<file path="config.mk">
export PLATFORM = asap7
export DESIGN_NAME = periph_bus_arbiter
export DESIGN_NICKNAME = d
export VERILOG_FILES = /design/src/rtl/periph_bus_arbiter.sv
export SDC_FILE = /design/constraint.sdc
export NUM_CORES = 1
export LEC_CHECK = 0
export BUFFER_PORTS_ARGS = -buffer_cell BUFx4_ASAP7_75t_R
export CORE_UTILIZATION = 53
export CORNER = BC
export CTS_CLUSTER_DIAMETER = 20
export DETAILED_ROUTE_END_ITERATION = 10
export PLACE_DENSITY = 0.86
export SETUP_SLACK_MARGIN = 15.0
export SLEW_MARGIN = 10
export SYNTH_ARGS = -nofsm -noshare
export SYNTH_HDL_FRONTEND = slang
export SYNTH_SLANG_ARGS = --single-unit
</file>
<file path="constraint.sdc">
# times in ps, capacitances in fF
create_clock -name i_clk -period 300 [get_ports i_clk]
set_input_delay 15 -clock i_clk [delete_from_list [all_inputs] [get_ports i_clk]]
set_output_delay 15 -clock i_clk [all_outputs]
set_load 0.5 [all_outputs]
</file>
<file path="src/rtl/periph_bus_arbiter.sv">
// periph_bus_arbiter: two-master arbiter and sequencer for the 8-bit peripheral bus.
//
// Shares one peripheral address/data/strobe bus between port A (processor core) and port B
// (secondary master). Requests are latched in IDLE, driven to the peripheral in ACCESS until
// i_peripReady, and acknowledged to the granted master for one cycle in ACK. When both masters
// request at once, the one not granted last wins; the first such tie after reset goes to A.
//
// Ports:
//   i_clk, i_rst                 clock (rising edge), synchronous active-low reset
//   i_aReq/i_aWr/i_aAddr/i_aWData  port A request, direction, address, write data
//   o_aAck/o_aRData                port A one-cycle completion pulse and read data
//   i_bReq ... o_bRData            same as port A, for port B
//   o_peripAddr/o_peripDataFromCPU peripheral address and write data (registered)
//   o_peripWrSig/o_peripRdSig      peripheral strobes, high only in ACCESS
//   i_peripDataToCPU/i_peripReady  peripheral read data and completion
//   o_busy                         high whenever the FSM is not in IDLE
//   o_err                          one-cycle timeout pulse, coincident with the ack
//
// Build option: define PERIPH_ARB_TIMEOUT_EN to abort an access after TIMEOUT ACCESS cycles
// without ready (rdata = all ones, o_err = 1). Without it ACCESS waits forever, o_err is 0.

module periph_bus_arbiter #(
    parameter int unsigned ADDR_W  = 8,
    parameter int unsigned DATA_W  = 8,
    parameter int unsigned TIMEOUT = 15
) (
    input  logic              i_clk,
    input  logic              i_rst,
    input  logic              i_aReq,
    input  logic              i_aWr,
    input  logic [ADDR_W-1:0] i_aAddr,
    input  logic [DATA_W-1:0] i_aWData,
    output logic              o_aAck,
    output logic [DATA_W-1:0] o_aRData,
    input  logic              i_bReq,
    input  logic              i_bWr,
    input  logic [ADDR_W-1:0] i_bAddr,
    input  logic [DATA_W-1:0] i_bWData,
    output logic              o_bAck,
    output logic [DATA_W-1:0] o_bRData,
    output logic [ADDR_W-1:0] o_peripAddr,
    output logic [DATA_W-1:0] o_peripDataFromCPU,
    output logic              o_peripWrSig,
    output logic              o_peripRdSig,
    input  logic [DATA_W-1:0] i_peripDataToCPU,
    input  logic              i_peripReady,
    output logic              o_busy,
    output logic              o_err
);

    if (TIMEOUT < 1) begin : gBadTimeout
        $error("periph_bus_arbiter: TIMEOUT must be >= 1");
    end

    typedef enum logic [1:0] {StIdle, StAccess, StAck} state_e;

    state_e stateQ, stateD;

    logic              gntBQ;    // master owning the current access: 1 = B
    logic              prioBQ;   // master favoured on a tie: 1 = B
    logic              wrQ;
    logic [ADDR_W-1:0] addrQ;
    logic [DATA_W-1:0] wdataQ;
    logic [DATA_W-1:0] aRDataQ, bRDataQ;

    logic              selB;
    logic              timeoutHit;
    logic              accessDone;
    logic [DATA_W-1:0] doneData;

    assign selB = i_bReq & (~i_aReq | prioBQ);

`ifdef PERIPH_ARB_TIMEOUT_EN
    localparam int unsigned CntW = ($clog2(TIMEOUT + 1) > 4) ? $clog2(TIMEOUT + 1) : 4;
    localparam logic [CntW-1:0] CntLast = CntW'(TIMEOUT - 1);

    logic [CntW-1:0] cntQ;
    logic            errQ;

    // Fires on the ACCESS cycle whose count would reach TIMEOUT; ready on that cycle wins.
    assign timeoutHit = (stateQ == StAccess) && !i_peripReady && (cntQ == CntLast);

    always_ff @(posedge i_clk) begin
        if (!i_rst) begin
            cntQ <= '0;
            errQ <= 1'b0;
        end else begin
            errQ <= timeoutHit;
            if (stateQ != StAccess) begin
                cntQ <= '0;
            end else if (!i_peripReady) begin
                cntQ <= cntQ + CntW'(1);
            end
        end
    end

    assign o_err = errQ;
`else
    assign timeoutHit = 1'b0;
    assign o_err      = 1'b0;
`endif

    assign accessDone = i_peripReady | timeoutHit;
    assign doneData   = i_peripReady ? (wrQ ? '0 : i_peripDataToCPU) : '1;

    // State register
    always_ff @(posedge i_clk) begin
        if (!i_rst) begin
            stateQ <= StIdle;
        end else begin
            stateQ <= stateD;
        end
    end

    // Next-state logic
    always_comb begin
        stateD = stateQ;
        case (stateQ)
            StIdle:   if (i_aReq || i_bReq) stateD = StAccess;
            StAccess: if (accessDone) stateD = StAck;
            StAck:    stateD = StIdle;
            default:  stateD = StIdle;
        endcase
    end

    // Datapath: request latch, read-data return, round-robin update
    always_ff @(posedge i_clk) begin
        if (!i_rst) begin
            gntBQ   <= 1'b0;
            prioBQ  <= 1'b0;
            wrQ     <= 1'b0;
            addrQ   <= '0;
            wdataQ  <= '0;
            aRDataQ <= '0;
            bRDataQ <= '0;
        end else begin
            // Read data is only presented during the ack cycle.
            aRDataQ <= '0;
            bRDataQ <= '0;
            case (stateQ)
                StIdle: begin
                    if (i_aReq || i_bReq) begin
                        gntBQ  <= selB;
                        wrQ    <= selB ? i_bWr    : i_aWr;
                        addrQ  <= selB ? i_bAddr  : i_aAddr;
                        wdataQ <= selB ? i_bWData : i_aWData;
                    end
                end
                StAccess: begin
                    if (accessDone) begin
                        if (gntBQ) bRDataQ <= doneData;
                        else       aRDataQ <= doneData;
                    end
                end
                StAck: prioBQ <= ~gntBQ;
                default: ;
            endcase
        end
    end

    // State-decoded outputs
    always_comb begin
        o_peripWrSig = 1'b0;
        o_peripRdSig = 1'b0;
        o_aAck       = 1'b0;
        o_bAck       = 1'b0;
        o_busy       = (stateQ != StIdle);
        case (stateQ)
            StAccess: begin
                o_peripWrSig = wrQ;
                o_peripRdSig = ~wrQ;
            end
            StAck: begin
                o_aAck = ~gntBQ;
                o_bAck = gntBQ;
            end
            default: ;
        endcase
    end

    assign o_peripAddr        = addrQ;
    assign o_peripDataFromCPU = wdataQ;
    assign o_aRData           = aRDataQ;
    assign o_bRData           = bRDataQ;

endmodule

</file>
* After elaboration in Yosys (flattened, before gate mapping) *
Cells that the tools add are included.
Widths: inputs -> output; s select.

cells by class
  equality and inequality tests = 4
  muxes and demuxes = 11
  bitwise gates (word level) = 8
  reduce and logical (&&, ||, !) cells = 7

operators with widths
  cell                number
  $mux 8              3
  $not 1->1           6
  $mux 1              5
  $mux 2              2
  $ne 2x2->1 const B  2
  $pmux 2 s2          1
  $reduce_and 2->1    2
  $reduce_and 4->1    1
  $reduce_or 4->1     1
  $eq 2x1->1 const B  1
  $eq 2x2->1 const B  1
  $logic_not 2->1     1
  $reduce_bool 2->1   1
  $and 1x1->1         1
  $logic_or 1x1->1    1
  $or 1x1->1          1

storage, ports and cells
  bits in registers = 37
  input bits = 47
  output and inout port bits = 38

* Logic depth before layout (Yosys ltp) *
Gate-level depths: netlist (run 1).

  depth in word-level cells = 4
  gate-level depth with buffers = 6
  gate-level depth less buffers = 3

* Least setup slack after synthesis (run 1) *
OpenSTA, ideal clock, no wires.

  path type = flip-flop to flip-flop
  from = register stateQ[1]
  to = register addrQ[0] (netlist: o_peripAddr[0])
  setup time = 15.0 ps
  data arrival time = 137.0 ps
  data required time = 285.0 ps
  path slack = 147.9 ps
  stages on the path, launching flop included = 7
  buffers on the path = 3
  clock period less this slack = 152.1 ps
  cells stage by stage = DFFHQNx1 BUFx6f OA211x2 BUFx6f BUFx6f OAI21x1 OA21x2

between the ends
  cells in the longest elaborated chain, start to end = 2

RTL lines
  item                        RTL line  text
  from (decl)                 57        state_e stateQ, stateD;
  from (signal assigned)      109       stateQ <= StIdle;
  from (signal assigned)      111       stateQ <= stateD;
  $logic_not 2->1             140       case (stateQ)
  $reduce_and 2->1 (no line)  -
  to (signal assigned)        145       addrQ <= selB ? i_bAddr : i_aAddr;
  to (decl)                   62        logic [ADDR_W-1:0] addrQ;

Every way passes these cells.
A chain may end at the register's enable or synchronous reset.

* Worst setup path after layout (run 1) *
Same ends and word-level chain as after synthesis.

==> impl_metrics.py, run 1 <==
metrics = {
    "outcome": {
        "status": "finished clean",
    },
    "routing": {
        "route.antenna.remaining_nets": 0,
        "drtPass1Iterations": 3,
        "drt-initial-drc-count": 33,
        "routed_via_density": 5.94,
        "drc_viols": 0,
        "detail_route.wl_per_cell_um": 1.52,
        "vias": 2044,
        "drt_wl_total_um": 522,
    },
    "finish": {
        "area_growth_pct": 35.9,
        "multiInputGateArea_um2": 11.8,
        "num-nets-final": 341,
        "filler_cell_count": 252,
        "regArea_um2": 10.8,
        "finalNonFillerCells": 344,
        "insertedDiodeCount": 0,
        "layout.cells.most_common_list": "83 x BUFx4_ASAP7_75t_R, 53 x OA21x2_ASAP7_75t_R, 39 x INVx1_ASAP7_75t_R",
        "commonest_non_fill_non_tap_cell_in_the_layout": "BUFx4_ASAP7_75t_R",
        "drive_above_1_share_pct": 52.7,
    },
    "placed_design": {
        "globalplace.congestion": 0.497,
        "detailed_place_hpwl_um": 399,
        "placement.io_buffers": 83,
        "place.detailed.instances": 328,
    },
    "critical_path": {
        "regToRegStartpoint": "stateQ[1]$_SDFFE_PN0P_",
        "critical_path_cell_count": 3,
        "worst_path_most_repeated_cell": "OA21x2_ASAP7_75t_R",
        "cp.buffers_inverters": 0,
        "worst-endpoint-arrival_ps": 238,
        "cp_data_required_time_ps": 337,
        "cp-start-kind": "flop",
        "crit_family": "compound AO/OA/AOI/OAI gates",
        "critPathCaptureType": "flop",
        "cp_cell_sequence": "OA211x2, OA21x2, OA21x2",
        "rrSetupSlack_ps": 99,
        "crit-reg2reg-capture": "o_peripAddr[0]$_SDFFE_PN0P_",
        "rr_worst_depth": 3,
        "setup.worst_path.class": "flop to flop",
        "biggest_cell_delay_along_the_critical_path_ps": 86,
        "worst-path-max-fanout": 36,
        "critical_path.slowest_cell": "OA211x2_ASAP7_75t_R",
    },
    "global_route": {
        "wire_length_of_the_first_global_routing_pass_um": 857,
        "global_route.usage.m3_pct": 15.7,
        "grt_most_used_layer": "M3",
        "grt_max_degree": 37,
        "gr-usage-m2_pct": 15.4,
        "via_count_of_the_first_global_routing_pass": 2023,
        "gr-usage-all-layers_pct": 8.43,
        "grt.m4_usage_pct": 5.99,
        "grt-ovfl-total": 0,
    },
    "power": {
        "cellPowerDensity_nw_per_um2": 12100,
        "finalPower_mw": 0.430,
        "power.ir.vdd_worst_mv": 3.74,
        "total_leakage_power_nw": 21.8,
    },
    "timing": {
        "fin_worst_hold_slack_ps": 3.74,
        "max_slew.worst_pin.slew_ps": 134,
        "max_frequency_mhz": 4970,
        "slew_headroom_pct": 58.2,
        "finalMaxSlewViolations": 0,
        "hold_viol": 0,
        "timing.final.crit_share_pct": 67.1,
        "grt_setup_unrepaired": "no",
        "setup-violations-final": 0,
        "worst_clk_skew_ps": 3.04,
        "fin_crit_ps": 201,
        "fin_setup_tns_ps": 0,
    },
    "hold_path": {
        "hold_path_startpoint": "i_peripDataToCPU[7]",
        "class_of_the_tightest_hold_or_removal_check": "input port to flop",
        "timing.hold.worst_endpoint": "o_aRData[7]$_SDFF_PP0_",
        "holdPathStages": 3,
    },
    "run": {
        "max_cap_viols": 0,
    },
    "clock_tree": {
        "cts.clk_slew.worst_paths_ps": 24,
        "cts_inserted_buffers": 5,
        "cts.root.buffer_cell": "BUFx2_ASAP7_75t_R",
        "postCtsSetupRepairBufs": 0,
        "tritoncts": "done",
        "htreeDepth": 2,
        "cts.sink_count": 37,
        "clk_path_buf_depth": 2,
        "clkLatencyLatePin_ps": 37,
    },
    "yosys": {
        "yosys_warnings": 1,
        "post_synth_inst_count": 211,
        "synthesis.nets": 258,
        "yosys_register_bits": 37,
        "ys_seq_area_share_pct": 41.3,
        "synthesis.area_um2": 26.1,
        "synth_area_per_cell_um2": 0.124,
        "synthDistinctLibCells": 19,
    },
    "floorplanning": {
        "effective_utilization_at_floorplan_pct": 55.5,
        "fp.dieH_um": 9.02,
        "fp.dieW_um": 9.02,
        "io_pins": 85,
        "standard_cell_rows": 25,
        "dieArea_um2": 81.3,
        "core-area_um2": 47.0,
    },
}
cell type report:
cell class | instances | share of cell area, %
tie cells | 1 | 0.123
inverters | 39 | 4.81
well taps | 50 | 4.11
clock buffers | 7 | 1.56
multi-input cells | 118 | 33.3
flip-flops and latches | 37 | 30.4
repair buffers | 92 | 25.7
repair_timing:
item,CTS,global route
gates resized for setup,0,0
hold buffers,9,0
hold endpoints to repair,17,0
power breakdown:
group	internal, mW	switching (mW)
Sequential	0.202	0.00738
Combinational	0.0781	0.0507
Clock	0.0348	0.0569
kinds of logic after synthesis:
kind of cell / Yosys count / synth area share, %
AOI/OAI and AO/OA: 72 / 29.2
buffers and inverters: 55 / 13.3
DFF: 37 / 41.3
other: 1 / 0.168
and+or+nand+nor: 46 / 16.0
per-stage QoR:
| stage | setup slack, ps | util (%) | instance area [um2] |
|---|---|---|---|
| detailed placement | 101 | 72.9 | 34.3 |
| floorplan | 148 | - | 26.1 |
| global route | 93.1 | 75.4 | 35.5 |
| CTS | 102 | 75.4 | 35.5 |
| global placement | 102 | 72.9 | 34.3 |
| finish | 98.7 | 75.4 | 35.5 |
state kept, by name, indices dropped and copies added (netlist names):
name / cells
gntBQ: 1
o_peripAddr: 8
o_aRData: 8
o_peripDataFromCPU: 8
o_bRData: 8
wrQ: 1
stateQ: 2
prioBQ: 1
cell usage after synthesis:
cell type              n  area, um2
AND2x2_ASAP7_75t_R     1     0.0875
AND3x1_ASAP7_75t_R    21       1.84
AND4x1_ASAP7_75t_R     1      0.102
AND5x1_ASAP7_75t_R     2      0.233
AOI21x1_ASAP7_75t_R    1      0.117
BUFx12f_ASAP7_75t_R    1      0.262
BUFx2_ASAP7_75t_R      9      0.656
BUFx5_ASAP7_75t_R      1      0.117
BUFx6f_ASAP7_75t_R     5      0.729
DFFHQNx1_ASAP7_75t_R  37       10.8
INVx1_ASAP7_75t_R     39       1.71
NAND2x1_ASAP7_75t_R   18       1.57
NOR3x1_ASAP7_75t_R     1      0.160
OA211x2_ASAP7_75t_R    1      0.117
OA21x2_ASAP7_75t_R    53       5.41
OAI21x1_ASAP7_75t_R   17       1.98
OR2x2_ASAP7_75t_R      1     0.0875
OR3x1_ASAP7_75t_R      1     0.0875
TIELOx1_ASAP7_75t_R    1     0.0437
routing by layer:
| metal | up-vias | wire [um] |
|---|---|---|
| M7 | - | 0 |
| M6 | 0 | 0 |
| M5 | 0 | 40 |
| M4 | 40 | 77 |
| M3 | 139 | 231 |
| M2 | 1021 | 172 |
| M1 | 844 | - |
worst register-to-register path, delay by kind of cell, from the launching register on:
kind	cells	stage delay [ps]
AOI/OAI and AO/OA	3	143
DFF	1	58
worst max-delay path by stage:
stage	startpoint	end	slack, ps
global route	stateQ[1]$_SDFFE_PN0P_	o_peripAddr[0]$_SDFFE_PN0P_	93
global placement	stateQ[1]$_SDFFE_PN0P_	gntBQ$_SDFFE_PN0P_	102
detailed placement	stateQ[1]$_SDFFE_PN0P_	gntBQ$_SDFFE_PN0P_	101
CTS	stateQ[1]$_SDFFE_PN0P_	gntBQ$_SDFFE_PN0P_	102
finish	stateQ[1]$_SDFFE_PN0P_	o_peripAddr[0]$_SDFFE_PN0P_	99
floorplan	stateQ[1]$_SDFFE_PN0P_	o_peripAddr[0]$_SDFFE_PN0P_	148
No activity file was read; power rests on OpenSTA's default activity.
==> run 2: changes to the inputs <==
--- a/config.mk
+++ b/config.mk
@@ -6,11 +6,11 @@
 export NUM_CORES = 1
 export LEC_CHECK = 0
 export BUFFER_PORTS_ARGS = -buffer_cell BUFx4_ASAP7_75t_R
-export CORE_UTILIZATION = 53
+export CORE_UTILIZATION = 44
 export CORNER = BC
 export CTS_CLUSTER_DIAMETER = 20
 export DETAILED_ROUTE_END_ITERATION = 10
-export PLACE_DENSITY = 0.86
+export PLACE_DENSITY = 0.77
 export SETUP_SLACK_MARGIN = 15.0
 export SLEW_MARGIN = 10
 export SYNTH_ARGS = -nofsm -noshare
==> constraint.sdc (replaced) <==
# times in ps, capacitances in fF
create_clock -name i_clk -period 160 [get_ports i_clk]
set_input_delay 8 -clock i_clk [delete_from_list [all_inputs] [get_ports i_clk]]
set_output_delay 8 -clock i_clk [all_outputs]
set_load 0.5 [all_outputs]
==> impl_metrics.py, run 2 (synthesis results as in run 1) <==
metrics = {
    "floorplanning": {
        "effective_utilization_at_floorplan_pct": 45.0,
        "core-area_um2": 58.0,
        "dieArea_um2": 94.1,
        "fp.dieH_um": 9.70,
        "fp.dieW_um": 9.70,
        "standard_cell_rows": 28,
        "io_pins": 85,
    },
    "timing": {
        "worst_clk_skew_ps": 2.74,
        "max_slew.worst_pin.slew_ps": 92.5,
        "final_ws_setup_ps": 5.56,
        "finalMaxSlewViolations": 0,
        "timing.final.crit_share_pct": 96.5,
        "setup-violations-final": 0,
        "hold_viol": 0,
        "fin_worst_hold_slack_ps": 1.69,
        "max_frequency_mhz": 6480,
        "fin_crit_ps": 154,
        "slew_headroom_pct": 71.1,
        "grt_setup_unrepaired": "yes",
        "fin_setup_tns_ps": 0,
    },
    "global_route": {
        "grt-ovfl-total": 0,
        "grt_max_degree": 29,
        "via_count_of_the_first_global_routing_pass": 2204,
        "wire_length_of_the_first_global_routing_pass_um": 930,
        "gr-usage-all-layers_pct": 7.53,
    },
    "clock_tree": {
        "tritoncts": "done",
        "cts_inserted_buffers": 5,
        "htreeDepth": 2,
        "cts.root.buffer_cell": "BUFx2_ASAP7_75t_R",
        "cts.sink_count": 37,
        "clkLatencyLatePin_ps": 38,
        "clk_path_buf_depth": 2,
        "cts.clk_slew.worst_paths_ps": 25,
    },
    "critical_path": {
        "cp-start-kind": "flop",
        "cp_cell_sequence": "BUFx3, BUFx3, AND5x1, AND3x1",
        "setup.worst_path.class": "flop to flop",
        "biggest_cell_delay_along_the_critical_path_ps": 45,
        "critPathCaptureType": "flop",
        "worst-endpoint-arrival_ps": 185,
        "crit_family": "simple AND/OR/NAND/NOR gates",
        "worst_path_most_repeated_cell": "BUFx3_ASAP7_75t_R",
        "critical_path.slowest_cell": "AND5x1_ASAP7_75t_R",
        "cp.buffers_inverters": 2,
        "worst-path-max-fanout": 8,
        "cp_data_required_time_ps": 190,
        "rrSetupSlack_ps": 6,
    },
    "placed_design": {
        "place.detailed.instances": 343,
        "placement.io_buffers": 83,
        "globalplace.congestion": 0.513,
        "post_dp_cell_area_um2": 35.3,
        "place_worst_setup_slack_ps": 15.6,
        "detailed_place_hpwl_um": 410,
    },
    "routing": {
        "route.antenna.remaining_nets": 0,
        "drt_wl_total_um": 567,
        "drt-initial-drc-count": 21,
        "drc_viols": 0,
        "drtPass1Iterations": 4,
        "routed_via_density": 5.60,
        "detail_route.wl_per_cell_um": 1.45,
        "vias": 2188,
    },
    "finish": {
        "finalNonFillerCells": 391,
        "insertedDiodeCount": 0,
        "final_cell_area_um2": 39.2,
        "commonest_non_fill_non_tap_cell_in_the_layout": "BUFx4_ASAP7_75t_R",
        "final_core_utilization_pct": 67.6,
        "drive_above_1_share_pct": 59.1,
        "num-nets-final": 381,
        "layout.cells.most_common_list": "79 x BUFx4_ASAP7_75t_R, 53 x OA21x2_ASAP7_75t_R, 42 x BUFx2_ASAP7_75t_R",
        "area_growth_pct": 50.2,
    },
    "hold_path": {
        "class_of_the_tightest_hold_or_removal_check": "input port to flop",
    },
    "run": {
        "max_cap_viols": 0,
    },
    "outcome": {
        "status": "finished clean",
    },
    "power": {
        "power.ir.vdd_worst_mv": 5.97,
        "cellPowerDensity_nw_per_um2": 21600,
        "total_leakage_power_nw": 24.7,
        "finalPower_mw": 0.845,
    },
}
run 2: what timing repair did:
action	in CTS	in global routing
setup buffers	3	1
pin swaps	1	0
endpoints found under the setup margin	4	28
gates resized for setup	4	4
hold buffers	36	0
endpoints found under the hold margin	35	0
run 2: metal layers:
metal | vias up | wire length [um] | global-route usage [%]
M2 | 1096 | 213 | 14.8
M6 | 0 | 0 | 0
M7 | - | 0 | 0
M5 | 0 | 41 | 4.05
M3 | 127 | 259 | 14.7
M1 | 925 | - | -
M4 | 40 | 53 | 3.50
run 2: power by group:
part | switching, mW | internal (mW)
clock | 0.116 | 0.0686
combinational | 0.107 | 0.165
sequential | 0.00934 | 0.379
run 2: worst paths after layout:
check                          from                           to  cells past startpoint
max          stateQ[1]$_SDFFE_PN0P_       o_aRData[1]$_SDFF_PP0_                      4
min                      i_bAddr[5]  o_peripAddr[5]$_SDFFE_PN0P_                      4
max reg2reg  stateQ[1]$_SDFFE_PN0P_       o_aRData[1]$_SDFF_PP0_                      4
min reg2reg        wrQ$_SDFFE_PN0P_       o_bRData[6]$_SDFF_PN0_                      1
run 2: final cells by class:
| cell class | count | area (um2) |
|---|---|---|
| Sequential cell | 37 | 10.8 |
| Tap cell | 56 | 1.63 |
| Tie cell | 1 | 0.0437 |
| Clock inverter | 1 | 0.0729 |
| Inverter | 39 | 1.72 |
| Timing Repair Buffer | 132 | 12.5 |
| Clock buffer | 7 | 0.554 |
| Multi-Input combinational cell | 118 | 11.9 |
| Fill cell | 297 | 18.8 |
run 2: worst reg2reg max path, delay by kind of cell (launching register included):
family        cells  stage delay [ps]
simple gates      2               68
buf+inv           2               36
flops             1               43
==> run 3: changes to the inputs <==
--- a/config.mk
+++ b/config.mk
@@ -6,11 +6,12 @@
 export NUM_CORES = 1
 export LEC_CHECK = 0
 export BUFFER_PORTS_ARGS = -buffer_cell BUFx4_ASAP7_75t_R
-export CORE_UTILIZATION = 44
+export CORE_MARGIN = 2.5
+export CORE_UTILIZATION = 32
 export CORNER = BC
 export CTS_CLUSTER_DIAMETER = 20
 export DETAILED_ROUTE_END_ITERATION = 10
-export PLACE_DENSITY = 0.77
+export PLACE_DENSITY = 0.6
 export SETUP_SLACK_MARGIN = 15.0
 export SLEW_MARGIN = 10
 export SYNTH_ARGS = -nofsm -noshare
==> impl_metrics.py, run 3 (synthesis results as in run 1) <==
metrics = {
    "routing": {
        "m4WireLength_um": 118,
        "detail_route.wl_per_cell_um": 1.79,
        "drtPass1Iterations": 3,
        "drc_viols": 0,
        "route.antenna.remaining_nets": 0,
        "wirelength_m2_um": 271,
        "vias": 2252,
        "top_layer": "M5",
        "drt_wl_total_um": 756,
        "drt-initial-drc-count": 26,
        "routed_via_density": 5.32,
        "m3_wirelength_um": 301,
    },
    "run": {
        "max_cap_viols": 0,
    },
    "timing": {
        "grt_setup_unrepaired": "yes",
        "max_frequency_mhz": 6530,
        "fin_crit_ps": 153,
        "fin_worst_hold_slack_ps": 6.69,
        "max_slew.worst_pin.slew_ps": 96.4,
        "hold_viol": 0,
        "setup-violations-final": 0,
        "timing.final.crit_share_pct": 95.7,
        "final_ws_setup_ps": 6.82,
        "slew_headroom_pct": 69.9,
        "worst_clk_skew_ps": 3.22,
        "finalMaxSlewViolations": 0,
    },
    "clock_tree": {
        "clkLatencyLatePin_ps": 39,
        "cts.sink_count": 37,
        "tritoncts": "done",
        "cts_inserted_buffers": 5,
        "clk_path_buf_depth": 2,
        "cts.root.buffer_cell": "BUFx2_ASAP7_75t_R",
        "htreeDepth": 2,
        "cts.clk_slew.worst_paths_ps": 27,
    },
    "power": {
        "power.ir.vdd_worst_mv": 5.63,
        "finalPower_mw": 0.926,
        "cellPowerDensity_nw_per_um2": 22100,
        "total_leakage_power_nw": 26.8,
    },
    "floorplanning": {
        "fp.dieH_um": 14.0,
        "dieArea_um2": 197,
        "io_pins": 85,
        "fp.dieW_um": 14.0,
        "effective_utilization_at_floorplan_pct": 33.7,
        "standard_cell_rows": 32,
        "core-area_um2": 77.4,
    },
    "critical_path": {
        "critPathCaptureType": "output port",
        "cp_data_required_time_ps": 152,
        "worst-endpoint-arrival_ps": 145,
        "cp-start-kind": "flop",
        "crit_start": "stateQ[0]$_SDFFE_PN0P_",
        "worst-path-max-fanout": 3,
        "setup.worst_path.class": "flop to output port",
        "regToRegStartpoint": "stateQ[1]$_SDFFE_PN0P_",
    },
    "global_route": {
        "via_count_of_the_first_global_routing_pass": 2159,
        "wire_length_of_the_first_global_routing_pass_um": 1110,
        "gr-usage-all-layers_pct": 4.46,
        "grt-ovfl-total": 0,
        "grt_max_degree": 25,
    },
    "finish": {
        "num-nets-final": 405,
        "area_growth_pct": 60.7,
        "drive_above_1_share_pct": 61.6,
        "commonest_non_fill_non_tap_cell_in_the_layout": "BUFx4_ASAP7_75t_R",
        "insertedDiodeCount": 0,
        "filler_cell_count": 414,
        "layout.cells.most_common_list": "79 x BUFx4_ASAP7_75t_R, 58 x BUFx2_ASAP7_75t_R, 53 x OA21x2_ASAP7_75t_R",
        "final_cell_area_um2": 41.9,
    },
    "hold_path": {
        "class_of_the_tightest_hold_or_removal_check": "input port to flop",
        "hold_path_startpoint": "i_peripDataToCPU[3]",
    },
    "placed_design": {
        "place_worst_setup_slack_ps": 16.0,
        "detailed_place_hpwl_um": 558,
        "post_dp_cell_area_um2": 35.6,
        "globalplace.congestion": 0.505,
        "placement.io_buffers": 83,
    },
    "outcome": {
        "status": "finished clean",
    },
}
-- run 3: cell count changes in the layout (fill, tap and decap cells not counted), sizes merged --
cell  delta
BUF     +24
-- run 3: timing repair --
| action | in CTS | in global routing |
|---|---|---|
| pin swaps | 2 | 7 |
| resized for setup | 4 | 12 |
| setup buffers | 5 | 4 |
| gates cloned | 0 | 2 |
| hold buffers | 44 | 9 |
| endpoints found under the setup margin | 4 | 23 |
| hold endpoints to repair | 35 | 9 |
-- run 3: power by group --
part,internal (mW),switching (mW)
Sequential,0.379,0.00812
Clock,0.105,0.125
Combinational,0.192,0.117
Total,0.676,0.250
-- run 3: area by class of cell --
class / count / area [um2] / area share [%]
multi-input combinational: 118 / 11.8 / 28.1
timing repair buffer: 156 / 14.9 / 35.5
tie: 1 / 0.0437 / 0.104
tap: 64 / 1.87 / 4.45
clock inverter: 1 / 0.102 / 0.243
sequential: 37 / 10.8 / 25.7
clock buffer: 7 / 0.714 / 1.70
inverter: 39 / 1.72 / 4.10
-- run 3: routing by layer --
metal  global-route usage (%)  vias to the layer above
M4                       3.91                       40
M3                       7.37                      128
M7                          0                        -
M2                       8.38                     1111
M1                          -                      973
M5                       2.63                        0
M6                          0                        0
-- run 3: worst max-delay path: stages (launching register included) --
cell and delay (ps):
DFFHQNx1_ASAP7_75t_R 44, INVx1_ASAP7_75t_R 13, BUFx3_ASAP7_75t_R 16, AND3x1_ASAP7_75t_R 20, BUFx4f_ASAP7_75t_R 13
-- run 3: worst paths after layout --
check                                                    to  slack (ps)  cells after the start
worst min-delay path                 o_aRData[3]$_SDFF_PP0_           7                      4
worst min register to register          prioBQ$_SDFFE_PN0P_          54                      2
worst max-delay path                           o_peripRdSig           7                      4
worst max register to register  o_peripAddr[3]$_SDFFE_PN0P_           7                      6
-- run 3: through the flow --
| step | std cells | util [%] | TNS [ps] |
|---|---|---|---|
| 3_3_place_gp | 351 | 45.9 | 0 |
| 3_5_place_dp | 351 | 45.9 | 0 |
| 6_report | 423 | 54.1 | 0 |
| 4_1_cts | 408 | 51.8 | 0 |
| 5_1_grt | 423 | 54.1 | -2.59 |
| 2_1_floorplan | 211 | - | 0 |
